This design was run with a modified .lib file in place of the original IHP SG13G2 PDK's. Gate delays, capacitances and power were changed (see the excerpt below), so these are not the results of the original IHP SG13G2. The PDK's .lef, .gds and wire RC files are unchanged.

**src/rtl/conv_ctrl_strided.sv**
```systemverilog
// Sequencer for the strided 1D convolution datapath: per-job config, x/f memory loads,
// windowed reads driving the accumulator, and a valid/ready result stream.
module conv_ctrl_strided #(
  parameter int MAX_DATA_N      = 16,
  parameter int LG_MAX_DATA_N   = 4,
  parameter int MAX_FILTER_N    = 8,
  parameter int LG_MAX_FILTER_N = 3,
  parameter int LG_STRIDE       = 2
) (
  input  logic                       clk,
  input  logic                       reset,
  input  logic                       cfg_valid,
  output logic                       cfg_ready,
  input  logic [LG_MAX_DATA_N:0]     cfg_data_len,
  input  logic [LG_MAX_FILTER_N:0]   cfg_filter_len,
  input  logic [LG_STRIDE-1:0]       cfg_stride,
  output logic                       cfg_err,
  input  logic                       s_valid_x,
  output logic                       s_ready_x,
  output logic [LG_MAX_DATA_N-1:0]   addr_x,
  output logic                       wr_en_x,
  input  logic                       s_valid_f,
  output logic                       s_ready_f,
  output logic [LG_MAX_FILTER_N-1:0] addr_f,
  output logic                       wr_en_f,
  output logic                       m_valid_y,
  input  logic                       m_ready_y,
  output logic                       m_last_y,
  output logic                       clear_acc,
  output logic                       en_acc,
  output logic                       busy
);

  // state   | meaning
  // IDLE    | waiting for a config, cfg_ready high
  // LOAD    | writing x and f memories from the load streams
  // COMPUTE | issuing one read per tap of the current window
  // DRAIN   | final accumulate of the last tap's read data
  // OUT     | result presented until accepted
  typedef enum logic [2:0] {IDLE, LOAD, COMPUTE, DRAIN, OUT} state_t;

  localparam int DW = LG_MAX_DATA_N + 1;
  localparam int FW = LG_MAX_FILTER_N + 1;
  localparam int EW = LG_MAX_DATA_N + 2;

  state_t state, state_nxt;
  logic [DW-1:0] len_l, x_cnt, base;
  logic [FW-1:0] len_k, f_cnt, k_cnt;
  logic [LG_STRIDE-1:0] stride;
  logic en_acc_q;

  logic cfg_ok, hs_x, hs_f, x_done_nxt, f_done_nxt, last_tap, win_last;
  logic [EW-1:0] win_end;

  assign cfg_ok = (cfg_filter_len != '0) && (cfg_filter_len <= FW'(MAX_FILTER_N)) &&
                  (DW'(cfg_filter_len) <= cfg_data_len) &&
                  (cfg_data_len <= DW'(MAX_DATA_N)) && (cfg_stride != '0);

  assign hs_x = (state == LOAD) && s_valid_x && (x_cnt < len_l);
  assign hs_f = (state == LOAD) && s_valid_f && (f_cnt < len_k);
  // Look ahead so COMPUTE starts the cycle right after the last load beat.
  assign x_done_nxt = (x_cnt + DW'(hs_x)) == len_l;
  assign f_done_nxt = (f_cnt + FW'(hs_f)) == len_k;
  assign last_tap = (k_cnt == len_k - FW'(1));
  // Wide enough that base+S+K cannot wrap.
  assign win_end = EW'(base) + EW'(stride) + EW'(len_k);
  assign win_last = win_end > EW'(len_l);

  assign en_acc = en_acc_q;
  assign busy   = (state != IDLE);

  always_ff @(posedge clk or negedge reset) begin
    if (!reset) begin
      state    <= IDLE;
      len_l    <= '0;
      len_k    <= '0;
      stride   <= '0;
      x_cnt    <= '0;
      f_cnt    <= '0;
      k_cnt    <= '0;
      base     <= '0;
      en_acc_q <= 1'b0;
    end else begin
      state    <= state_nxt;
      en_acc_q <= (state == COMPUTE);
      case (state)
        IDLE: begin
          if (cfg_valid && cfg_ok) begin
            len_l  <= cfg_data_len;
            len_k  <= cfg_filter_len;
            stride <= cfg_stride;
            x_cnt  <= '0;
            f_cnt  <= '0;
            k_cnt  <= '0;
            base   <= '0;
          end
        end
        LOAD: begin
          if (hs_x) x_cnt <= x_cnt + DW'(1);
          if (hs_f) f_cnt <= f_cnt + FW'(1);
        end
        COMPUTE: k_cnt <= last_tap ? '0 : k_cnt + FW'(1);
        OUT: begin
          if (m_ready_y && !win_last) base <= base + DW'(stride);
        end
        default: ;
      endcase
    end
  end

  always_comb begin
    state_nxt = state;
    cfg_ready = 1'b0;
    cfg_err   = 1'b0;
    s_ready_x = 1'b0;
    s_ready_f = 1'b0;
    addr_x    = '0;
    addr_f    = '0;
    wr_en_x   = 1'b0;
    wr_en_f   = 1'b0;
    m_valid_y = 1'b0;
    m_last_y  = 1'b0;
    clear_acc = 1'b0;
    case (state)
      IDLE: begin
        cfg_ready = 1'b1;
        if (cfg_valid) begin
          if (cfg_ok) state_nxt = LOAD;
          else        cfg_err   = 1'b1;
        end
      end
      LOAD: begin
        s_ready_x = (x_cnt < len_l);
        s_ready_f = (f_cnt < len_k);
        addr_x    = x_cnt[LG_MAX_DATA_N-1:0];
        addr_f    = f_cnt[LG_MAX_FILTER_N-1:0];
        wr_en_x   = hs_x;
        wr_en_f   = hs_f;
        if (x_done_nxt && f_done_nxt) state_nxt = COMPUTE;
      end
      COMPUTE: begin
        addr_x    = base[LG_MAX_DATA_N-1:0] + LG_MAX_DATA_N'(k_cnt);
        addr_f    = k_cnt[LG_MAX_FILTER_N-1:0];
        clear_acc = (k_cnt == '0);
        if (last_tap) state_nxt = DRAIN;
      end
      DRAIN: state_nxt = OUT;
      OUT: begin
        m_valid_y = 1'b1;
        m_last_y  = win_last;
        if (m_ready_y) state_nxt = win_last ? IDLE : COMPUTE;
      end
      default: state_nxt = IDLE;
    endcase
  end

endmodule

```
**config.mk**
```make
export PLATFORM = ihp-sg13g2
export DESIGN_NAME = conv_ctrl_strided
export DESIGN_NICKNAME = d
export VERILOG_FILES = /design/src/rtl/conv_ctrl_strided.sv
export SDC_FILE = /design/constraint.sdc
export NUM_CORES = 1
export LEC_CHECK = 0
export BUFFER_PORTS_ARGS = -buffer_cell sg13g2_buf_2
export CAP_MARGIN = 20
export CORE_MARGIN = 20
export CORE_UTILIZATION = 65
export DETAILED_ROUTE_END_ITERATION = 10
export LIB_FILES = /design/modified/sg13g2_stdcell_typ_1p20V_25C.lib
export PLACE_DENSITY = 0.94
export SETUP_SLACK_MARGIN = 0.5
export SKIP_CTS_REPAIR_TIMING = 1
export SLEW_MARGIN = 40
export SYNTH_ARGS = -nofsm -noshare
export SYNTH_HDL_FRONTEND = slang
export SYNTH_SLANG_ARGS = --single-unit
export TNS_END_PERCENT = 20
```
**constraint.sdc**
```tcl
create_clock -name clk -period 5.99 [get_ports clk]
set_input_delay 0.599 -clock clk [delete_from_list [all_inputs] [get_ports clk]]
set_output_delay 0.599 -clock clk [all_outputs]
set_load 0.02 [all_outputs]
```
**ihp-sg13g2_excerpts/config.mk**
```make
# Excerpt of ihp-sg13g2/config.mk
# The design's config.mk overrides what is set with ?=.
export DONT_USE_CELLS += \
sg13g2_lgcp_1 \
sg13g2_sighold \
sg13g2_slgcp_1 \
sg13g2_dfrbp_2
export MIN_ROUTING_LAYER    ?= Metal2
export MAX_ROUTING_LAYER    ?= Metal5
```
**ihp-sg13g2_excerpts/tech.lef**
```lef
# Excerpt of ihp-sg13g2/lef/sg13g2_tech.lef
LAYER Metal1
  TYPE ROUTING ;
  DIRECTION HORIZONTAL ;
  PITCH 0.42 ;
  WIDTH 0.16 ;
END Metal1
LAYER Metal2
  TYPE ROUTING ;
  DIRECTION VERTICAL ;
  PITCH 0.48 ;
  WIDTH 0.20 ;
END Metal2
LAYER Metal3
  TYPE ROUTING ;
  DIRECTION HORIZONTAL ;
  PITCH 0.42 ;
  WIDTH 0.20 ;
END Metal3
LAYER Metal4
  TYPE ROUTING ;
  DIRECTION VERTICAL ;
  PITCH 0.48 ;
  WIDTH 0.20 ;
END Metal4
LAYER Metal5
  TYPE ROUTING ;
  DIRECTION HORIZONTAL ;
  PITCH 0.42 ;
  WIDTH 0.20 ;
END Metal5
# Excerpt of ihp-sg13g2/lef/sg13g2_stdcell.lef
SITE CoreSite
  CLASS CORE ;
  SIZE 0.48 BY 3.78 ;
END CoreSite
```
**ihp-sg13g2_excerpts/setRC.tcl**
```tcl
# Excerpt of ihp-sg13g2/setRC.tcl
# Resistance in kohm and capacitance in pF, per um of wire. Final timing uses extracted values instead.
set_layer_rc -layer Metal2 -resistance 2.53519E-03 -capacitance 1.69121E-04
set_layer_rc -layer Metal3 -resistance 1.54329E-03 -capacitance 1.82832E-04
set_layer_rc -layer Metal4 -resistance 6.31424E-04 -capacitance 1.66454E-04
set_layer_rc -layer Metal5 -resistance 6.84051E-04 -capacitance 8.57431E-05
set_wire_rc -signal -resistance 2.07259E-03 -capacitance 1.73072E-04
set_wire_rc -clock -resistance 2.48603E-03 -capacitance 1.44812E-04
```
**ihp-sg13g2_excerpts/modified/cells.lib**
```liberty
/* Modified .lib (not the original IHP SG13G2 values) */
/* An excerpt, not the whole library; the values are the modified ones that the flow read. Cells:
   for some kinds of gate, the type with the most total area after synthesis (run 1). Some cells of
   the worst setup path after synthesis (run 1) are included. Delay tables are given for some arcs
   of that path, cut to the rows and columns near its slews and loads. Of an arc's conditions, only
   those that set its delay on the path are kept. Further tables are examples, with their first few
   index points only. Other cells, attributes and tables are omitted. */
/* /design/modified/sg13g2_stdcell_typ_1p20V_25C.lib (modified) */
library (sg13g2_stdcell_typ_1p20V_25C) {
  delay_model : table_lookup;
  capacitive_load_unit (1,pf);
  leakage_power_unit : "1pW";
  time_unit : "1ns";
  voltage_unit : "1V";
  nom_voltage : 1.2;
  power_lut_template (POWER_7x7ds1) {
    variable_1 : input_transition_time;
    variable_2 : total_output_net_capacitance;
  }
  lu_table_template (TIMING_DELAY_7x7ds1) {
    variable_1 : input_net_transition;
    variable_2 : total_output_net_capacitance;
  }
  power_lut_template (passive_POWER_7x1ds1) {
    variable_1 : input_transition_time;
  }
  cell (sg13g2_a21oi_1) {
    area : 9.072;
    cell_leakage_power : 114.477;
    pin (Y) {
      direction : "output";
      function : "!((A1*A2)+B1)";
      max_capacitance : 0.3;
    }
    pin (A1) {
      direction : "input";
      capacitance : 0.00268239;
    }
    pin (A2) {
      direction : "input";
      capacitance : 0.00271405;
    }
    pin (B1) {
      direction : "input";
      capacitance : 0.00256168;
    }
  }
  cell (sg13g2_a221oi_1) {
    area : 14.5152;
    pin (Y) {
      direction : "output";
      function : "!((A1*A2)+(B1*B2)+C1)";
      max_capacitance : 0.3;
      timing () {
        related_pin : "A2";
        timing_sense : negative_unate;
        timing_type : combinational;
        when : "(A1 * B1 * !B2 * !C1)";
        cell_rise (TIMING_DELAY_7x7ds1) {
          index_1 ("0.0186, 0.0966, 0.174");
          index_2 ("0.001, 0.0234");
          values ( \
            "0.168442, 0.451956", \
            "0.211421, 0.49672", \
            "0.240619, 0.529975" \
          );
        }
      }
    }
    pin (A1) {
      direction : "input";
      capacitance : 0.00264023;
    }
    pin (A2) {
      direction : "input";
      capacitance : 0.0026722;
    }
    pin (B1) {
      direction : "input";
      capacitance : 0.00260283;
    }
    pin (B2) {
      direction : "input";
      capacitance : 0.00268833;
    }
    pin (C1) {
      direction : "input";
      capacitance : 0.00254175;
    }
  }
  cell (sg13g2_and2_1) {
    area : 9.072;
    cell_leakage_power : 172.013;
    pin (X) {
      direction : "output";
      function : "(A*B)";
      max_capacitance : 0.3;
      timing () {
        related_pin : "A";
        timing_sense : positive_unate;
        timing_type : combinational;
        cell_rise (TIMING_DELAY_7x7ds1) {
          index_1 ("0.0186, 0.0966, 0.174");
          index_2 ("0.001, 0.0234");
          values ( \
            "0.0543639, 0.110767", \
            "0.0807595, 0.137961", \
            "0.098081, 0.15596" \
          );
        }
      }
    }
    pin (A) {
      direction : "input";
      capacitance : 0.00287309;
    }
    pin (B) {
      direction : "input";
      capacitance : 0.00286582;
    }
  }
  cell (sg13g2_buf_1) {
    area : 7.2576;
    cell_leakage_power : 131.277;
    pin (X) {
      direction : "output";
      function : "A";
      max_capacitance : 0.3;
    }
    pin (A) {
      direction : "input";
      capacitance : 0.00183335;
    }
  }
  cell (sg13g2_buf_8) {
    area : 23.5872;
    pin (X) {
      direction : "output";
      function : "A";
      max_capacitance : 2.4;
      timing () {
        related_pin : "A";
        timing_sense : positive_unate;
        timing_type : combinational;
        cell_fall (TIMING_DELAY_7x7ds1) {
          index_1 ("0.0186, 0.0966");
          index_2 ("0.001, 0.1872, 0.312");
          values ( \
            "0.0800618, 0.163302, 0.208664", \
            "0.127251, 0.212028, 0.257466" \
          );
        }
      }
    }
    pin (A) {
      direction : "input";
      capacitance : 0.00693828;
    }
  }
  cell (sg13g2_dfrbpq_1) {
    area : 48.9888;
    cell_leakage_power : 663.671;
    pin (Q) {
      direction : "output";
      function : "IQ";
      max_capacitance : 0.3;
      timing () {
        related_pin : "CLK";
        timing_sense : non_unate;
        timing_type : rising_edge;
        cell_fall (TIMING_DELAY_7x7ds1) {
          index_1 ("0.0186, 0.0966");
          index_2 ("0.001, 0.0234");
          values ( \
            "0.151199, 0.204936", \
            "0.188056, 0.241916" \
          );
        }
      }
    }
    pin (CLK) {
      direction : "input";
      capacitance : 0.00293586;
      internal_power () {
        rise_power (passive_POWER_7x1ds1) {
          index_1 ("0.0186, 0.0966, 0.174");
          values ( \
            "0.0176749, 0.0170568, 0.017099" \
          );
        }
      }
    }
    pin (D) {
      direction : "input";
      capacitance : 0.0015048;
    }
    pin (RESET_B) {
      direction : "input";
      capacitance : 0.00539186;
    }
    ff (IQ,IQN) {
      clear : "RESET_B'";
      clocked_on : "CLK";
      next_state : "D";
    }
  }
  cell (sg13g2_inv_1) {
    area : 5.4432;
    cell_leakage_power : 121.596;
    pin (Y) {
      direction : "output";
      function : "!(A)";
      max_capacitance : 0.3;
      timing () {
        related_pin : "A";
        timing_sense : negative_unate;
        timing_type : combinational;
        cell_rise (TIMING_DELAY_7x7ds1) {
          index_1 ("0.0186, 0.0966, 0.174");
          index_2 ("0.001, 0.0234, 0.039");
          values ( \
            "0.0172743, 0.0713134, 0.107635", \
            "0.0334601, 0.106998, 0.144767", \
            "0.0415458, 0.135265, 0.177439" \
          );
        }
      }
    }
    pin (A) {
      direction : "input";
      capacitance : 0.00263805;
    }
  }
  cell (sg13g2_mux2_1) {
    area : 18.144;
    cell_leakage_power : 359.655;
    pin (X) {
      direction : "output";
      function : "(!S*A0)+(S*A1)";
      max_capacitance : 0.3;
      timing () {
        related_pin : "A0";
        timing_sense : positive_unate;
        timing_type : combinational;
        cell_rise (TIMING_DELAY_7x7ds1) {
          index_1 ("0.0186, 0.0966");
          index_2 ("0.001, 0.0234, 0.039");
          values ( \
            "0.114311, 0.216491, 0.280719", \
            "0.165695, 0.268357, 0.332724" \
          );
        }
      }
    }
    pin (A0) {
      direction : "input";
      capacitance : 0.00275274;
    }
    pin (A1) {
      direction : "input";
      capacitance : 0.00285576;
    }
    pin (S) {
      direction : "input";
      capacitance : 0.00499981;
    }
  }
  cell (sg13g2_nand2_1) {
    area : 7.2576;
    cell_leakage_power : 92.62;
    pin (Y) {
      direction : "output";
      function : "!(A*B)";
      max_capacitance : 0.3;
      internal_power () {
        related_pin : "B";
        rise_power (POWER_7x7ds1) {
          index_1 ("0.0186, 0.0966, 0.174");
          index_2 ("0.001, 0.0234, 0.039");
          values ( \
            "0.0030115, 0.00323927, 0.00320117", \
            "0.00277598, 0.00302911, 0.00303713", \
            "0.00295559, 0.00293391, 0.0029912" \
          );
        }
      }
    }
    pin (A) {
      direction : "input";
      capacitance : 0.00236646;
    }
    pin (B) {
      direction : "input";
      capacitance : 0.00244206;
    }
  }
  cell (sg13g2_nand3_1) {
    area : 9.072;
    pin (Y) {
      direction : "output";
      function : "!(A*B*C)";
      max_capacitance : 0.3;
      timing () {
        related_pin : "C";
        timing_sense : negative_unate;
        timing_type : combinational;
        cell_fall (TIMING_DELAY_7x7ds1) {
          index_1 ("0.0966, 0.174, 0.3294");
          index_2 ("0.001, 0.0234, 0.039");
          values ( \
            "0.119366, 0.322219, 0.456755", \
            "0.14384, 0.360264, 0.496572", \
            "0.177479, 0.425418, 0.569579" \
          );
        }
      }
    }
    pin (A) {
      direction : "input";
      capacitance : 0.00236141;
    }
    pin (B) {
      direction : "input";
      capacitance : 0.00246778;
    }
    pin (C) {
      direction : "input";
      capacitance : 0.00244292;
    }
  }
  cell (sg13g2_nor2_1) {
    area : 7.2576;
    cell_leakage_power : 126.044;
    pin (Y) {
      direction : "output";
      function : "!(A+B)";
      max_capacitance : 0.3;
    }
    pin (A) {
      direction : "input";
      capacitance : 0.00294946;
    }
    pin (B) {
      direction : "input";
      capacitance : 0.00283149;
    }
  }
  cell (sg13g2_nor3_1) {
    area : 9.072;
    pin (Y) {
      direction : "output";
      function : "!(A+B+C)";
      max_capacitance : 0.3;
      timing () {
        related_pin : "B";
        timing_sense : negative_unate;
        timing_type : combinational;
        cell_fall (TIMING_DELAY_7x7ds1) {
          index_1 ("0.174, 0.3294");
          index_2 ("0.001, 0.0234");
          values ( \
            "0.0728137, 0.161879", \
            "0.0943244, 0.216096" \
          );
        }
      }
    }
    pin (A) {
      direction : "input";
      capacitance : 0.00292065;
    }
    pin (B) {
      direction : "input";
      capacitance : 0.00293159;
    }
    pin (C) {
      direction : "input";
      capacitance : 0.0028118;
    }
  }
  cell (sg13g2_o21ai_1) {
    area : 9.072;
    cell_leakage_power : 117.775;
    pin (Y) {
      direction : "output";
      function : "!((A1+A2)*B1)";
      max_capacitance : 0.3;
      timing () {
        related_pin : "B1";
        timing_sense : negative_unate;
        timing_type : combinational;
        when : "(!A1 * A2)";
        cell_rise (TIMING_DELAY_7x7ds1) {
          index_1 ("0.0966, 0.174, 0.3294");
          index_2 ("0.001, 0.0234, 0.039");
          values ( \
            "0.0449928, 0.13253, 0.180613", \
            "0.0562611, 0.165105, 0.217126", \
            "0.0722314, 0.217418, 0.280739" \
          );
        }
      }
      internal_power () {
        related_pin : "B1";
        rise_power (POWER_7x7ds1) {
          index_1 ("0.0186, 0.0966");
          index_2 ("0.001, 0.0234");
          values ( \
            "0.00189875, 0.00247455", \
            "0.0017268, 0.00220992" \
          );
        }
      }
    }
    pin (A1) {
      direction : "input";
      capacitance : 0.00293325;
    }
    pin (A2) {
      direction : "input";
      capacitance : 0.00290632;
    }
    pin (B1) {
      direction : "input";
      capacitance : 0.00279238;
    }
  }
  cell (sg13g2_or3_1) {
    area : 12.7008;
    cell_leakage_power : 130.458;
    pin (X) {
      direction : "output";
      function : "(A+B+C)";
      max_capacitance : 0.3;
      timing () {
        related_pin : "A";
        timing_sense : positive_unate;
        timing_type : combinational;
        cell_fall (TIMING_DELAY_7x7ds1) {
          index_1 ("0.0186, 0.0966");
          index_2 ("0.001, 0.0234");
          values ( \
            "0.195459, 0.305626", \
            "0.23516, 0.345556" \
          );
        }
      }
    }
    pin (A) {
      direction : "input";
      capacitance : 0.0020235;
    }
    pin (B) {
      direction : "input";
      capacitance : 0.00197155;
    }
    pin (C) {
      direction : "input";
      capacitance : 0.0018744;
    }
  }
  cell (sg13g2_xnor2_1) {
    area : 14.5152;
    cell_leakage_power : 185.029;
    pin (Y) {
      direction : "output";
      function : "!(A^B)";
      max_capacitance : 0.3;
      timing () {
        related_pin : "A";
        timing_sense : positive_unate;
        timing_type : combinational;
        when : "B";
        cell_fall (TIMING_DELAY_7x7ds1) {
          index_1 ("0.0186, 0.0966, 0.174");
          index_2 ("0.001, 0.0234");
          values ( \
            "0.061226, 0.144437", \
            "0.0917912, 0.175177", \
            "0.11195, 0.195746" \
          );
        }
      }
    }
    pin (A) {
      direction : "input";
      capacitance : 0.00590288;
    }
    pin (B) {
      direction : "input";
      capacitance : 0.00534273;
    }
  }
}
```
(results with the modified .lib)
Yosys cells after proc, flatten, opt, wreduce, memory -nomap -nowiden
Index checks and enable logic that the tools add are counted.
{ "classes": {"addsub": 10, "multipliers": 0, "div_mod_pow": 0, "magnitude_cmp": 6, "n_eq_ne": 16, "n_shift": 0, "n_mux": 30, "n_bitwise": 0, "n_reduce_logical": 26} }
{ "ops": {"columns": ["op", "count"], "rows": [
  ["$pmux 4 s2", 3],
  ["$pmux 5 s2", 2],
  ["$ne 2x2->1 const B", 8],
  ["$mux 3", 5],
  ["$mux 5", 3],
  ["$pmux 3 s5", 1],
  ["$mux 4", 3],
  ["$logic_and 1x1->1", 11],
  ["$mux 1", 11],
  ["$reduce_and 3->1", 3],
  ["$add 4x1->4 const B", 2],
  ["$eq 4x4->1", 2],
  ["$reduce_bool 2->1", 4],
  ["$add 5x2->6", 1],
  ["$add 6x4->6", 1],
  ["$eq 3x2->1 const B", 2],
  ["$gt 6x5->1", 1],
  ["$pmux 3 s2", 1],
  ["$add 5x1->5", 1],
  ["$add 5x1->5 const B", 1],
  ["$add 5x2->5", 1],
  ["$eq 5x5->1", 1],
  ["$le 4x5->1", 1],
  ["$le 5x5->1 const B", 1],
  ["17 further kinds", 18]
]} }
{ "totals": {"reg_bits": 33, "latchBits": 0, "mem_bits_rw": 0, "rom_bits": 0, "in_bits": 17, "out_inout_bits": 18, "elab_cells": 97, "memories": 0} }

Logic depth before layout (Yosys ltp)
Gate-level depths: netlist (run 1).
{ "logic_depth": {"depth_word": 8, "ltp_mapped": 12, "depth_no_buf": 10} }

Worst setup path before layout (run 1)
No wires, ideal clock.
{ "synth_timing": {"path_kind": "reg2out", "startpoint": "reg len_k[2]", "endpoint": "out m_last_y", "arrival_time_ns": 1.789, "t_required_ns": 5.391, "path_slack_ns": 3.602, "stages_incl_launch_ff": 11, "n_path_buf": 2, "cell_sequence": "dfrbpq_1 -> buf_8 -> xnor2_1 -> or3_1 -> buf_4 -> a221oi_1 -> a221oi_1 -> o21ai_1 -> nand3_1 -> a221oi_1 -> nor3_1"} }
{ "synth_via": {"elab_chain_cells": 3} }
{ "synth_rtl": {"columns": ["item", "line", "source"], "rows": [
  ["from (decl)", "48", "logic [FW-1:0] len_k, f_cnt, k_cnt;"],
  ["from (signal assigned)", "90", "len_k <= cfg_filter_len;"],
  ["$add 6x4->6", "66", "assign win_end = EW'(base) + EW'(stride) + EW'(len_k);"],
  ["$gt 6x5->1", "67", "assign win_last = win_end > EW'(len_l);"],
  ["$mux 1", "124", "case (state)"],
  ["to (decl)", "28", "output logic m_last_y,"]
]} }
Every way passes these cells.

Worst setup path after layout (run 1)
{ "layout_timing": {"startpoint": "reg len_k[1]", "endpoint": "out m_last_y"} }
The elaborated chain is that of the path after synthesis.

The excerpt's cells in the synthesized netlist (run 1)
{ "synth_cell_usage": {"columns": ["cell_type", "count", "total_area_um2"], "rows": [
  ["dfrbpq_1", 33, 1616.6],
  ["o21ai_1", 64, 580.6],
  ["nand2_1", 49, 355.6],
  ["nor2_1", 30, 217.7],
  ["a21oi_1", 22, 199.6],
  ["xnor2_1", 13, 188.7],
  ["inv_1", 29, 157.9],
  ["mux2_1", 8, 145.2],
  ["buf_1", 17, 123.4],
  ["a221oi_1", 8, 116.1],
  ["nor3_1", 12, 108.9],
  ["nand3_1", 10, 90.7],
  ["and2_1", 6, 54.4],
  ["or3_1", 3, 38.1],
  ["buf_8", 1, 23.6],
  ["other types (16)", 89, 961.2],
  ["total", 394, 4978.3]
]} }

Worst setup path after synthesis (run 1), arc by arc
No wires, ideal clock.
{ "synth_launch": {"path_kind": "reg2out", "launch_clk_at_ns": 0.0000} }
{ "synth_path_arcs": {"columns": ["cell_type", "pins", "edges", "in_slew_ns", "load_pF", "arc_delay_ns", "out_arrival_ns"], "rows": [
  ["dfrbpq_1", "CLK to Q", "rise to fall", 0.0000, 0.0068, 0.1564, 0.1564],
  ["buf_8", "A to X", "fall to fall", 0.0306, 0.0260, 0.0985, 0.2549],
  ["xnor2_1", "A to Y", "fall to fall", 0.0326, 0.0100, 0.1003, 0.3552],
  ["or3_1", "A to X", "fall to fall", 0.0679, 0.0029, 0.2298, 0.5849],
  ["buf_4", "A to X", "fall to fall", 0.0501, 0.0132, 0.1093, 0.6942],
  ["a221oi_1", "A2 to Y", "fall to rise", 0.0334, 0.0026, 0.1970, 0.8912],
  ["a221oi_1", "C1 to Y", "rise to fall", 0.1522, 0.0027, 0.0948, 0.9860],
  ["o21ai_1", "B1 to Y", "fall to rise", 0.1006, 0.0136, 0.0956, 1.0816],
  ["nand3_1", "C to Y", "rise to fall", 0.1571, 0.0026, 0.1540, 1.2356],
  ["a221oi_1", "A2 to Y", "fall to rise", 0.0973, 0.0119, 0.3502, 1.5858],
  ["nor3_1", "B to Y", "rise to fall", 0.3070, 0.0225, 0.2034, 1.7892]
]} }
{ "synth_capture": {"arrival_time_ns": 1.7892, "t_required_ns": 5.3910, "path_slack_ns": 3.6018} }

(results with the modified .lib)
==> results of run 1 <==
-- power breakdown --
| part | internal (uW) | switching (uW) |
|---|---|---|
| Combinational | 310 | 335 |
| Clock | 156 | 59.0 |
| Sequential | 638 | 68.5 |
| Total | 1100 | 462 |
-- per-stage QoR --
stage	setup WS [ps]	power [uW]
floorplan	3600	1200
global placement	3320	1320
detailed placement	3160	1340
CTS	2840	1550
global route	2660	1640
finish	2830	1570
-- sequential cells by signal, indices dropped and copies added (netlist names) --
name / count
f_cnt: 4
k_cnt: 4
x_cnt: 5
state: 3
stride: 2
len_l: 5
len_k: 4
base: 5
en_acc: 1
-- critical path: stages (launching register included) --
cell and delay, ps:
sg13g2_dfrbpq_1 210, sg13g2_buf_1 200, sg13g2_a21oi_1 110, sg13g2_or3_1 330
sg13g2_a221oi_1 280, sg13g2_a221oi_1 110, sg13g2_o21ai_1 120, sg13g2_nand3_1 170
sg13g2_a221oi_1 450, sg13g2_nor3_1 130, sg13g2_buf_2 160
-- worst min-delay path by stage --
stage / start / endpoint / cells past startpoint
CTS: f_cnt[1]$_DFFE_PN0P_ / f_cnt[1]$_DFFE_PN0P_ / 1
global route: f_cnt[1]$_DFFE_PN0P_ / f_cnt[1]$_DFFE_PN0P_ / 1
global placement: f_cnt[1]$_DFFE_PN0P_ / f_cnt[1]$_DFFE_PN0P_ / 1
floorplan: x_cnt[4]$_DFFE_PN0P_ / x_cnt[4]$_DFFE_PN0P_ / 2
detailed placement: f_cnt[1]$_DFFE_PN0P_ / f_cnt[1]$_DFFE_PN0P_ / 1
finish: f_cnt[1]$_DFFE_PN0P_ / f_cnt[1]$_DFFE_PN0P_ / 1
-- kinds of logic (layout without fill, tap and decap cells) --
group | after synthesis | count (layout) | synth area share
AND/OR/NAND/NOR | 168 | 168 | 0.293
AO/OA/AOI/OAI | 109 | 109 | 0.214
buffers and inverters | 56 | 101 | 0.0805
flip-flops | 33 | 33 | 0.325
XOR/XNOR | 20 | 20 | 0.0583
multiplexers | 8 | 8 | 0.0292
-- layout by cell type, fill, tap and decap left out, types with 8 or more instances in the layout --
cell	n
sg13g2_dfrbpq_1	33
sg13g2_xnor2_1	13
sg13g2_nor3_1	12
sg13g2_buf_1	21
sg13g2_a21oi_1	22
sg13g2_a22oi_1	11
sg13g2_nand3_1	10
sg13g2_buf_2	34
sg13g2_nor2_1	30
sg13g2_inv_1	29
sg13g2_mux2_1	8
sg13g2_nand2_1	49
sg13g2_o21ai_1	64
sg13g2_a221oi_1	8
sg13g2_nand2b_1	15
sg13g2_buf_4	16
sg13g2_nor2b_1	15
-- per-layer routing --
layer   GRT usage  up-vias  routed length [um]
Metal1          -     1463                   -
Metal2      0.246     1402                5300
Metal3      0.138      166                4730
Metal4    0.00147        5                 896
Metal5          0        -                  33
-- cell type report --
class	instances	area [um^2]	share of cell area
flip-flops and latches	33	1620	0.297
repair buffers	55	461	0.0848
inverters	30	165	0.0304
multi-input cells	305	2960	0.545
clock buffers	16	232	0.0427
==> insert_results.sql, run 1 <==
INSERT INTO impl_metrics (metric_group, metric, value, unit) VALUES
('hold_path', 'min-delay-path-class', 'register to register', ''),
('synth', 'post_synthesis_area_per_instance', '12.6', 'um^2'),
('synth', 'synth.cell_area', '4980', 'um^2'),
('critical_path', 'critPathCapture', 'm_last_y', ''),
('die', 'floorplan.initialDensity', '0.685', ''),
('timing', 'setup-tns-final', '0', 'ps'),
('timing', 'maxClockFrequency', '0.316', 'GHz'),
('layout', 'finish.net_count', '451', ''),
('critical_path', 'reg2regPathDepth', '11', ''),
('placed_design', 'port_buffers', '34', ''),
('synth', 'netlist_instances', '394', ''),
('die', 'design.die.area', '16300', 'um^2'),
('critical_path', 'register_to_register_setup_slack', '3300', 'ps'),
('placed_design', 'place_congestion', '0.521', ''),
('timing', 'fanout_violations', '0', ''),
('die', 'placeableCoreArea', '7260', 'um^2'),
('die', 'row_count', '22', ''),
('power_and_ir_drop', 'max-vdd-ir-drop', '2550', 'uV'),
('clock_tree', 'max-clock-path-buffers', '2', ''),
('synth', 'synth.cells.most_frequent', 'sg13g2_o21ai_1 (64), sg13g2_nand2_1 (49), sg13g2_dfrbpq_1 (33)', ''),
('critical_path', 'worst_setup_path_startpoint', 'len_k[1]$_DFFE_PN0P_', ''),
('synth', 'postSynth.topFlopCell', 'sg13g2_dfrbpq_1', ''),
('synth', 'synth.distinct_cells', '31', ''),
('placed_design', 'placed_cells', '423', ''),
('clock_tree', 'numClockSinks', '33', ''),
('timing', 'post-route-period-util', '0.528', ''),
('layout', 'fillCellCount', '332', ''),
('run_status', 'run_status', 'finished clean', ''),
('grt', 'grt_overflow_total', '0', ''),
('grt', 'grt_pass1_wl', '16900', 'um'),
('layout', 'finalInstanceArea', '5440', 'um^2'),
('layout', 'post_route_cells_drive_above_1_share', '0.118', ''),
('die', 'io-pin-count', '35', ''),
('timing', 'slew_headroom', '0.790', ''),
('grt', 'grt_start_max_net_pins', '9', ''),
('critical_path', 'cp_max_fo', '6', ''),
('critical_path', 'critical_path_arrival', '2560', 'ps'),
('layout', 'layoutNonFillerInstCount', '439', ''),
('drt', 'firstDrtPassIters', '4', ''),
('timing', 'hold_viol_final', '0', ''),
('critical_path', 'required', '5390', 'ps'),
('drt', 'vias', '3036', ''),
('synth', 'post-synth-top-count-cell', 'sg13g2_o21ai_1', ''),
('layout', 'layout.core_utilization', '0.748', ''),
('die', 'tapCellCount', '0', ''),
('grt', 'first_global_vias', '2691', ''),
('timing', 'worst_clock_skew', '5.10', 'ps'),
('placed_design', 'dp_hpwl', '8460', 'um'),
('timing', 'grt_setup_unrepaired', 'false', ''),
('die', 'floorplan.die.width', '128', 'um'),
('synth', 'synth_top_cell_by_area', 'sg13g2_dfrbpq_1', ''),
('timing', 'final_max_slew_viols', '0', ''),
('drt', 'postRouteAntennaNets', '0', ''),
('critical_path', 'worstReg2RegStart', 'len_k[1]$_DFFE_PN0P_', ''),
('grt', 'antenna_violations_before_repair', '0', ''),
('drt', 'drc_errors', '0', ''),
('clock_tree', 'tritoncts_clock_tree', 'built', ''),
('run', 'drv.max_cap_violation_count', '0', ''),
('critical_path', 'path_class', 'register to output port', ''),
('timing', 'holdWs', '298', 'ps'),
('timing', 'tightest_slew', '526', 'ps'),
('clock_tree', 'cts-buffers-inserted', '9', ''),
('power_and_ir_drop', 'power.density_cell_area', '288', 'nW/um^2'),
('synth', 'synthDominantCellAreaShare', '0.325', ''),
('clock_tree', 'ctsRootBufferMaster', 'sg13g2_buf_4', ''),
('synth', 'synth_area_leaders', 'sg13g2_dfrbpq_1 (32%), sg13g2_o21ai_1 (12%), sg13g2_nand2_1 (7.1%)', ''),
('layout', 'insertedDiodeCount', '0', ''),
('clock_tree', 'htree_num_levels', '3', ''),
('critical_path', 'critPathLaunchType', 'register', ''),
('synth', 'synth_nets', '411', ''),
('drt', 'detailedRoute.firstIterationViolations', '192', '');
No activity file was read; power rests on OpenSTA's default activity.
==> run 2, diff against run 1 <==
--- a/config.mk
+++ b/config.mk
@@ -5,13 +5,15 @@
 export SDC_FILE = /design/constraint.sdc
 export NUM_CORES = 1
 export LEC_CHECK = 0
+export ABC_AREA = 1
 export BUFFER_PORTS_ARGS = -buffer_cell sg13g2_buf_2
 export CAP_MARGIN = 20
+export CORE_ASPECT_RATIO = 2
 export CORE_MARGIN = 20
-export CORE_UTILIZATION = 65
+export CORE_UTILIZATION = 54
 export DETAILED_ROUTE_END_ITERATION = 10
 export LIB_FILES = /design/modified/sg13g2_stdcell_typ_1p20V_25C.lib
-export PLACE_DENSITY = 0.94
+export PLACE_DENSITY = 0.84
 export SETUP_SLACK_MARGIN = 0.5
 export SKIP_CTS_REPAIR_TIMING = 1
 export SLEW_MARGIN = 40
==> constraint.sdc (replaced) <==
create_clock -name clk -period 2.8 [get_ports clk]
set_input_delay 0.28 -clock clk [delete_from_list [all_inputs] [get_ports clk]]
set_output_delay 0.28 -clock clk [all_outputs]
set_load 0.02 [all_outputs]
(results with the modified .lib)
==> run 2 against run 1 <==
Effect of this change:
- synthesized area shrank 4.0%
- critical path depth is 2 higher
- clock skew is 3.5 ps higher
- die area rose by 13%
- core utilization is 13 points lower
- clock-buffer cell count is the same
- via count fell by 11%
- critical endpoint unchanged
- largest cell class unchanged
- highest routed layer is now Metal4
==> insert_results.sql, run 2 <==
INSERT INTO impl_metrics (metric_group, metric, value, unit) VALUES
('drt', 'route.detailed.wl_per_inst', '21.9', 'um'),
('critical_path', 'register_to_register_setup_slack', '1150', 'ps'),
('synth', 'synth_sequential_area_ratio', '0.338', ''),
('synth', 'yosysWarnings', '1', ''),
('layout', 'post_route_cells_drive_above_1_share', '0.137', ''),
('synth', 'synth.cell_area', '4780', 'um^2'),
('timing', 'grt_setup_unrepaired', 'false', ''),
('synth', 'synthDominantCellAreaShare', '0.338', ''),
('hold_path', 'min-delay-path-class', 'input port to register', ''),
('power_and_ir_drop', 'net_switching_share_of_the_total_power', '0.310', ''),
('power_and_ir_drop', 'clock_power_share', '0.124', ''),
('synth', 'synth_area_leaders', 'sg13g2_dfrbpq_1 (34%), sg13g2_nor2_1 (14%), sg13g2_inv_1 (8.7%)', ''),
('timing', 'final-setup-viol-count', '0', ''),
('critical_path', 'end_kind', 'output port', ''),
('timing', 'post-route-period-util', '0.726', ''),
('die', 'y_dimension_of_the_die', '173', 'um'),
('synth', 'netlist_instances', '404', ''),
('drt', 'detail_route.wirelength', '9890', 'um'),
('placed_design', 'dp_hpwl', '8170', 'um'),
('layout', 'layoutNonFillerInstCount', '452', ''),
('synth', 'synth.cells.most_frequent', 'sg13g2_nor2_1 (93), sg13g2_inv_1 (76), sg13g2_o21ai_1 (41)', ''),
('critical_path', 'reg2regPathDepth', '12', ''),
('synth', 'synth.distinct_cells', '26', ''),
('critical_path', 'cp_max_fo', '8', ''),
('timing', 'tightest_slew', '298', 'ps'),
('run', 'drv.max_cap_violation_count', '0', ''),
('critical_path', 'critPathLaunchType', 'register', ''),
('layout', 'syn_to_final_growth', '9.26', '%'),
('timing', 'final_max_slew_viols', '0', ''),
('die', 'io-pin-count', '35', ''),
('critical_path', 'required', '2520', 'ps'),
('critical_path', 'crit_buf_inv', '1', ''),
('critical_path', 'worstReg2RegStart', 'state[0]$_DFFE_PN0P_', ''),
('drt', 'postRouteAntennaNets', '0', ''),
('layout', 'finish.net_count', '464', ''),
('layout', 'layout.core_utilization', '0.613', ''),
('clock_tree', 'clk_latency', '290', 'ps'),
('clock_tree', 'max-clock-path-buffers', '2', ''),
('die', 'design.die.area', '18400', 'um^2'),
('timing', 'worst_clock_skew', '8.62', 'ps'),
('timing', 'slew_headroom', '0.881', ''),
('die', 'placeableCoreArea', '8510', 'um^2'),
('run_status', 'run_status', 'finished clean', ''),
('clock_tree', 'cts-buffers-inserted', '9', ''),
('die', 'floorplan.die.width', '107', 'um'),
('critical_path', 'timing.critical_path.mode_cell', 'sg13g2_nor2b_2', ''),
('synth', 'postSynth.topFlopCell', 'sg13g2_dfrbpq_1', ''),
('critical_path', 'slowest_delay', '290', 'ps'),
('timing', 'setup-tns-final', '0', 'ps'),
('drt', 'drc_errors', '0', ''),
('layout', 'fillCellCount', '501', ''),
('placed_design', 'port_buffers', '34', ''),
('clock_tree', 'numClockSinks', '33', ''),
('power_and_ir_drop', 'p_sw', '1140', 'uW'),
('synth', 'flip_flop_and_latch_count_after_synthesis', '33', ''),
('critical_path', 'critical_path.cell_chain', 'nand2_1, o21ai_1, nand2_2, nor2_2, nor2b_2, xor2_1, nand2_1, o21ai_1, nor2_1, nor2b_2, nor2b_2, buf_2', ''),
('timing', 'maxClockFrequency', '0.492', 'GHz'),
('drt', 'firstDrtPassIters', '5', ''),
('critical_path', 'worst_path_max_delay_cell', 'sg13g2_dfrbpq_1', ''),
('grt', 'grt_start_max_net_pins', '9', ''),
('critical_path', 'critical_path_arrival', '1750', 'ps'),
('drt', 'vias', '2691', ''),
('timing', 'hold_viol_final', '0', ''),
('synth', 'post-synth-top-count-cell', 'sg13g2_nor2_1', ''),
('power_and_ir_drop', 'power.density_cell_area', '702', 'nW/um^2'),
('hold_path', 'worst_hold_startpoint', 'm_ready_y', ''),
('timing', 'period_minus_slack', '2030', 'ps'),
('drt', 'detailedRoute.firstIterationViolations', '207', ''),
('clock_tree', 'tritoncts_clock_tree', 'built', ''),
('grt', 'grt_use_total', '0.0781', ''),
('clock_tree', 'ctsRootBufferMaster', 'sg13g2_buf_4', ''),
('placed_design', 'placed_cells', '436', ''),
('grt', 'grt_overflow_total', '0', ''),
('grt', 'grt_pass1_wl', '15500', 'um'),
('power_and_ir_drop', 'power_frac_seq', '0.445', ''),
('die', 'tapCellCount', '0', ''),
('clock_tree', 'htree_num_levels', '3', ''),
('power_and_ir_drop', 'power.leakage', '0.325', 'uW'),
('timing', 'fanout_violations', '0', ''),
('die', 'row_count', '34', ''),
('layout', 'layout_common_cells', 'sg13g2_nor2_1 (93), sg13g2_inv_1 (76), sg13g2_o21ai_1 (41), sg13g2_buf_2 (34)', ''),
('power_and_ir_drop', 'max-vdd-ir-drop', '5770', 'uV'),
('synth', 'synth_top_cell_by_area', 'sg13g2_dfrbpq_1', ''),
('layout', 'top_regs', 'base: 5 flops, len_l: 5 flops, x_cnt: 5 flops', ''),
('critical_path', 'path_class', 'register to output port', ''),
('grt', 'antenna_violations_before_repair', '0', ''),
('clock_tree', 'path_clk_slew', '50', 'ps'),
('grt', 'first_global_vias', '2428', ''),
('power_and_ir_drop', 'combinationalPowerShare', '0.431', ''),
('drt', 'routed_via_density', '5.95', ''),
('critical_path', 'reg2reg_to', 'state[1]$_DFFE_PN0P_', ''),
('hold_path', 'hold-path-endpoint', 'state[2]$_DFFE_PN0P_', ''),
('layout', 'insertedDiodeCount', '0', ''),
('placed_design', 'place_congestion', '0.486', ''),
('hold_path', 'worstHoldPathCells', '4', ''),
('power_and_ir_drop', 'internal-power', '2530', 'uW'),
('layout', 'final_common_cell', 'sg13g2_nor2_1', ''),
('synth', 'synth_nets', '421', ''),
('die', 'floorplan.initialDensity', '0.561', ''),
('critical_path', 'critPathTopFamily', 'simple AND/OR/NAND/NOR gates', ''),
('synth', 'post_synthesis_area_per_instance', '11.8', 'um^2');
==> run 2: area by class of cell <==
| cell class | count | area, um^2 | share of cell area |
|---|---|---|---|
| timing repair buffer | 44 | 381 | 0.0730 |
| clock buffer | 16 | 232 | 0.0445 |
| multi-input combinational | 283 | 2580 | 0.494 |
| inverter | 76 | 414 | 0.0792 |
| sequential | 33 | 1620 | 0.310 |
==> run 2: logic make-up (layout without fill, tap and decap cells) <==
logic type,count (synthesis),after routing,share of synthesized area
simple gates,185,185,0.317
compound gates,72,72,0.144
flops,33,33,0.338
buf+inv,88,136,0.122
xor+xnor,26,26,0.0790
==> run 2: worst register-to-register path: stages, from the launching register on <==
cell and delay [ps]:
sg13g2_dfrbpq_1 220, sg13g2_inv_1 40, sg13g2_nor3_2 240, sg13g2_inv_1 160, sg13g2_nor2_1 90, sg13g2_o21ai_1 120
sg13g2_nor2_1 130, sg13g2_inv_1 80, sg13g2_o21ai_1 40, sg13g2_nand3_1 130, sg13g2_nor2_1 150, sg13g2_o21ai_1 70
sg13g2_o21ai_1 70
==> run 2: worst max path at each step <==
| stage | startpoint | to | cells past startpoint |
|---|---|---|---|
| after detailed placement | cfg_data_len[2] | f_cnt[3]$_DFFE_PN0P_ | 13 |
| after floorplan | len_k[1]$_DFFE_PN0P_ | state[1]$_DFFE_PN0P_ | 13 |
| after global routing | base[1]$_DFFE_PN0P_ | m_last_y | 12 |
| after global placement | cfg_filter_len[2] | f_cnt[3]$_DFFE_PN0P_ | 13 |
| final | base[0]$_DFFE_PN0P_ | m_last_y | 12 |
| after CTS | base[0]$_DFFE_PN0P_ | m_last_y | 12 |
==> run 2: metal layers <==
layer	share of wire	up-vias	GRT usage	routed length, um
Metal3	0.31	154	0.0866	3110
Metal1	-	1376	-	-
Metal5	0	-	0	0
Metal4	0.11	0	0.00433	1060
Metal2	0.58	1161	0.238	5730
==> run 2: power groups by stage <==
stage / Sequential [uW] / Clock (uW) / Combinational (uW)
2_1_floorplan: 1550 / 0 / 1350
3_3_place_gp: 1650 / 0 / 1520
3_5_place_dp: 1650 / 0 / 1560
4_1_cts: 1630 / 460 / 1580
5_1_grt: 1650 / 482 / 1760
6_report: 1630 / 456 / 1580
==> run 2: stage by stage <==
step / power [uW] / hold WS, ps / setup slack (ps) / area (um^2)
finish: 3670 / 228 / 767 / 5220
global route: 3890 / 207 / 575 / 5220
CTS: 3670 / 213 / 749 / 5220
detailed placement: 3210 / 318 / 926 / 4990
global placement: 3170 / 312 / 1070 / 4990
floorplan: 2900 / 279 / 1350 / 4780
==> run 3, diff against run 2 <==
--- a/config.mk
+++ b/config.mk
@@ -10,10 +10,10 @@
 export CAP_MARGIN = 20
 export CORE_ASPECT_RATIO = 2
 export CORE_MARGIN = 20
-export CORE_UTILIZATION = 54
+export CORE_UTILIZATION = 60
 export DETAILED_ROUTE_END_ITERATION = 10
 export LIB_FILES = /design/modified/sg13g2_stdcell_typ_1p20V_25C.lib
-export PLACE_DENSITY = 0.84
+export PLACE_DENSITY = 0.89
 export SETUP_SLACK_MARGIN = 0.5
 export SKIP_CTS_REPAIR_TIMING = 1
 export SLEW_MARGIN = 40
==> constraint.sdc (replaced) <==
create_clock -name clk -period 1.9 [get_ports clk]
set_input_delay 0.19 -clock clk [delete_from_list [all_inputs] [get_ports clk]]
set_output_delay 0.19 -clock clk [all_outputs]
set_load 0.02 [all_outputs]
(results with the modified .lib)
==> run 3 against run 2 <==
Effect of this change:
- combinational power up 68%
- highest routed layer is now Metal5
- die area decreased by 7.0%
- non-clock buffer count increased by 19
- via count increased by 5.2%
- routed wire length rose by 4.2%
- final cell count is 4.2% higher
- sequential power rose by 48%
- critical endpoint unchanged
- clock skew fell by 5.9 ps
- total power rose by 57%
==> insert_results.sql, run 3 (synthesis gave the netlist of run 2 again) <==
INSERT INTO impl_metrics (metric_group, metric, value, unit) VALUES
('run_status', 'run_status', 'finished clean', ''),
('grt', 'grt_use_total', '0.0842', ''),
('hold_path', 'worst_hold_startpoint', 'cfg_data_len[1]', ''),
('drt', 'detail_route.wirelength', '10300', 'um'),
('drt', 'route.detailed.wl_per_inst', '21.9', 'um'),
('critical_path', 'worst_setup_path_startpoint', 'stride[1]$_DFFE_PN0P_', ''),
('timing', 'worst_clock_skew', '2.74', 'ps'),
('critical_path', 'critPathLaunchType', 'register', ''),
('timing', 'tightest_slew', '320', 'ps'),
('die', 'io-pin-count', '35', ''),
('critical_path', 'critPathTopFamily', 'simple AND/OR/NAND/NOR gates', ''),
('grt', 'busiest_layer', 'Metal2', ''),
('placed_design', 'placed_cells', '439', ''),
('die', 'floorplan.die.width', '103', 'um'),
('die', 'floorplan.initialDensity', '0.628', ''),
('drt', 'detailedRoute.firstIterationViolations', '234', ''),
('layout', 'final_common_cell', 'sg13g2_nor2_1', ''),
('layout', 'top_regs', 'base: 5 flops, len_l: 5 flops, x_cnt: 5 flops', ''),
('critical_path', 'critical_path.cell_chain', 'buf_2, xnor2_1, nand2_2, buf_2, xor2_1, nor2_1, o21ai_1, nor2_1, nor2_2, nor2b_2, nor2b_2, buf_8', ''),
('timing', 'fanout_violations', '0', ''),
('power_and_ir_drop', 'max-vdd-ir-drop', '11400', 'uV'),
('grt', 'grt_pass1_wl', '15600', 'um'),
('critical_path', 'required', '1710', 'ps'),
('critical_path', 'critical_path_arrival', '1600', 'ps'),
('grt', 'antenna_violations_before_repair', '0', ''),
('hold_path', 'min-delay-path-class', 'input port to register', ''),
('clock_tree', 'tritoncts_clock_tree', 'built', ''),
('grt', 'gr-usage-metal2', '0.251', ''),
('grt', 'first_global_vias', '2429', ''),
('critical_path', 'slowest_delay', '190', 'ps'),
('die', 'tapCellCount', '0', ''),
('grt', 'grt_overflow_total', '0', ''),
('drt', 'drc_errors', '0', ''),
('run', 'drv.max_cap_violation_count', '0', ''),
('grt', 'grt.metal4_usage', '0.0134', ''),
('timing', 'post-route-period-util', '0.940', ''),
('clock_tree', 'clk_latency', '290', 'ps'),
('critical_path', 'worst_path_max_delay_cell', 'sg13g2_dfrbpq_2', ''),
('timing', 'slew_headroom', '0.872', ''),
('layout', 'finalInstanceArea', '5500', 'um^2'),
('die', 'row_count', '32', ''),
('clock_tree', 'ctsRootBufferMaster', 'sg13g2_buf_4', ''),
('critical_path', 'end_kind', 'output port', ''),
('drt', 'firstDrtPassIters', '4', ''),
('die', 'y_dimension_of_the_die', '166', 'um'),
('drt', 'postRouteAntennaNets', '0', ''),
('clock_tree', 'numClockSinks', '33', ''),
('grt', 'groute.layer.metal3.usage', '0.0943', ''),
('timing', 'grt_setup_unrepaired', 'true', ''),
('drt', 'vias', '2830', ''),
('clock_tree', 'cts-buffers-inserted', '9', ''),
('layout', 'layout_common_cells', 'sg13g2_nor2_1 (82), sg13g2_inv_1 (74), sg13g2_o21ai_1 (41), sg13g2_buf_2 (39), sg13g2_nand2_1 (29)', ''),
('critical_path', 'worstReg2RegStart', 'stride[1]$_DFFE_PN0P_', ''),
('layout', 'finish.net_count', '483', ''),
('timing', 'hold_viol_final', '0', ''),
('placed_design', 'dp_hpwl', '8140', 'um'),
('timing', 'final-setup-viol-count', '0', ''),
('placed_design', 'place_congestion', '0.502', ''),
('layout', 'post_route_cells_drive_above_1_share', '0.217', ''),
('layout', 'layout.core_utilization', '0.723', ''),
('clock_tree', 'htree_num_levels', '3', ''),
('clock_tree', 'max-clock-path-buffers', '2', ''),
('timing', 'maxClockFrequency', '0.560', 'GHz'),
('placed_design', 'port_buffers', '34', ''),
('placed_design', 'place_area', '5020', 'um^2'),
('layout', 'layoutNonFillerInstCount', '471', ''),
('power_and_ir_drop', 'power.leakage', '0.229', 'uW'),
('layout', 'syn_to_final_growth', '15.1', '%'),
('clock_tree', 'path_clk_slew', '50', 'ps'),
('critical_path', 'cp_max_fo', '3', ''),
('die', 'design.die.area', '17100', 'um^2'),
('timing', 'holdWs', '136', 'ps'),
('power_and_ir_drop', 'power.density_cell_area', '1050', 'nW/um^2'),
('grt', 'grt_start_max_net_pins', '9', ''),
('critical_path', 'path_class', 'register to output port', ''),
('critical_path', 'crit_buf_inv', '3', ''),
('drt', 'routed_via_density', '6.01', ''),
('die', 'placeableCoreArea', '7610', 'um^2'),
('timing', 'final_max_slew_viols', '0', ''),
('timing', 'period_minus_slack', '1790', 'ps'),
('layout', 'insertedDiodeCount', '0', '');
==> run 3: changes by cell type in the layout (fill, tap and decap cells not counted), moves of 2 or more <==
cell / change
sg13g2_nand2_2: +4
sg13g2_buf_2: +5
sg13g2_inv_2: +2
sg13g2_nor2_2: +11
sg13g2_dfrbpq_1: -13
sg13g2_nand2_1: -4
sg13g2_nor3_1: -3
sg13g2_buf_1: +13
sg13g2_nor3_2: +3
sg13g2_nor2_1: -11
sg13g2_dfrbpq_2: +13
sg13g2_inv_1: -2
==> run 3: final timing paths <==
check / slack [ps] / depth (start not counted) / endpoint
hold / removal: 140 / 3 / len_l[1]$_DFFE_PN0P_
min in group asynchronous: 150 / 1 / f_cnt[0]$_DFFE_PN0P_
setup reg to reg: 190 / 15 / base[4]$_DFFE_PN0P_
max in group asynchronous: 1180 / 3 / stride[1]$_DFFE_PN0P_
setup / recovery: 110 / 12 / m_last_y
hold reg to reg: 340 / 2 / len_l[0]$_DFFE_PN0P_
==> run 3: cell type report <==
type | instances | area, um^2
sequential | 33 | 1640
fill | 376 | 2110
clock buffer | 16 | 232
multi-input combinational | 283 | 2670
inverter | 76 | 417
timing repair buffer | 63 | 544
==> run 3: routing by layer <==
metal | wire, um | vias to the layer above
Metal5 | 17 | -
Metal2 | 5820 | 1269
Metal4 | 1170 | 3
Metal3 | 3300 | 144
Metal1 | - | 1414
==> run 3: worst register-to-register path, stage delays in order, from the launching register on <==
cell	delay, ps
sg13g2_dfrbpq_2	190
sg13g2_buf_2	120
sg13g2_xnor2_1	120
sg13g2_nand2_2	130
sg13g2_buf_2	140
sg13g2_xor2_1	100
sg13g2_nor2_1	70
sg13g2_o21ai_1	70
sg13g2_nor2_1	100
sg13g2_nor2_2	60
sg13g2_nor2b_2	60
sg13g2_nor2b_2	50
sg13g2_buf_1	140
sg13g2_nor2b_2	130
sg13g2_nor2b_1	60
sg13g2_nor2_1	50
==> run 3: report_power, final <==
group	switching [uW]	total [uW]	internal, uW
Sequential	231	2420	2190
Clock	182	675	493
Combinational	1400	2660	1260
Total	1810	5750	3940
==> run 3: metrics by stage <==
step | worst slack (ps) | power, uW | setup TNS (ps)
CTS | -19.2 | 5440 | -19.2
global route | -14.8 | 6060 | -14.8
finish | 113 | 5750 | 0
floorplan | 488 | 4270 | 0
global placement | 343 | 4690 | 0
detailed placement | 282 | 4760 | 0
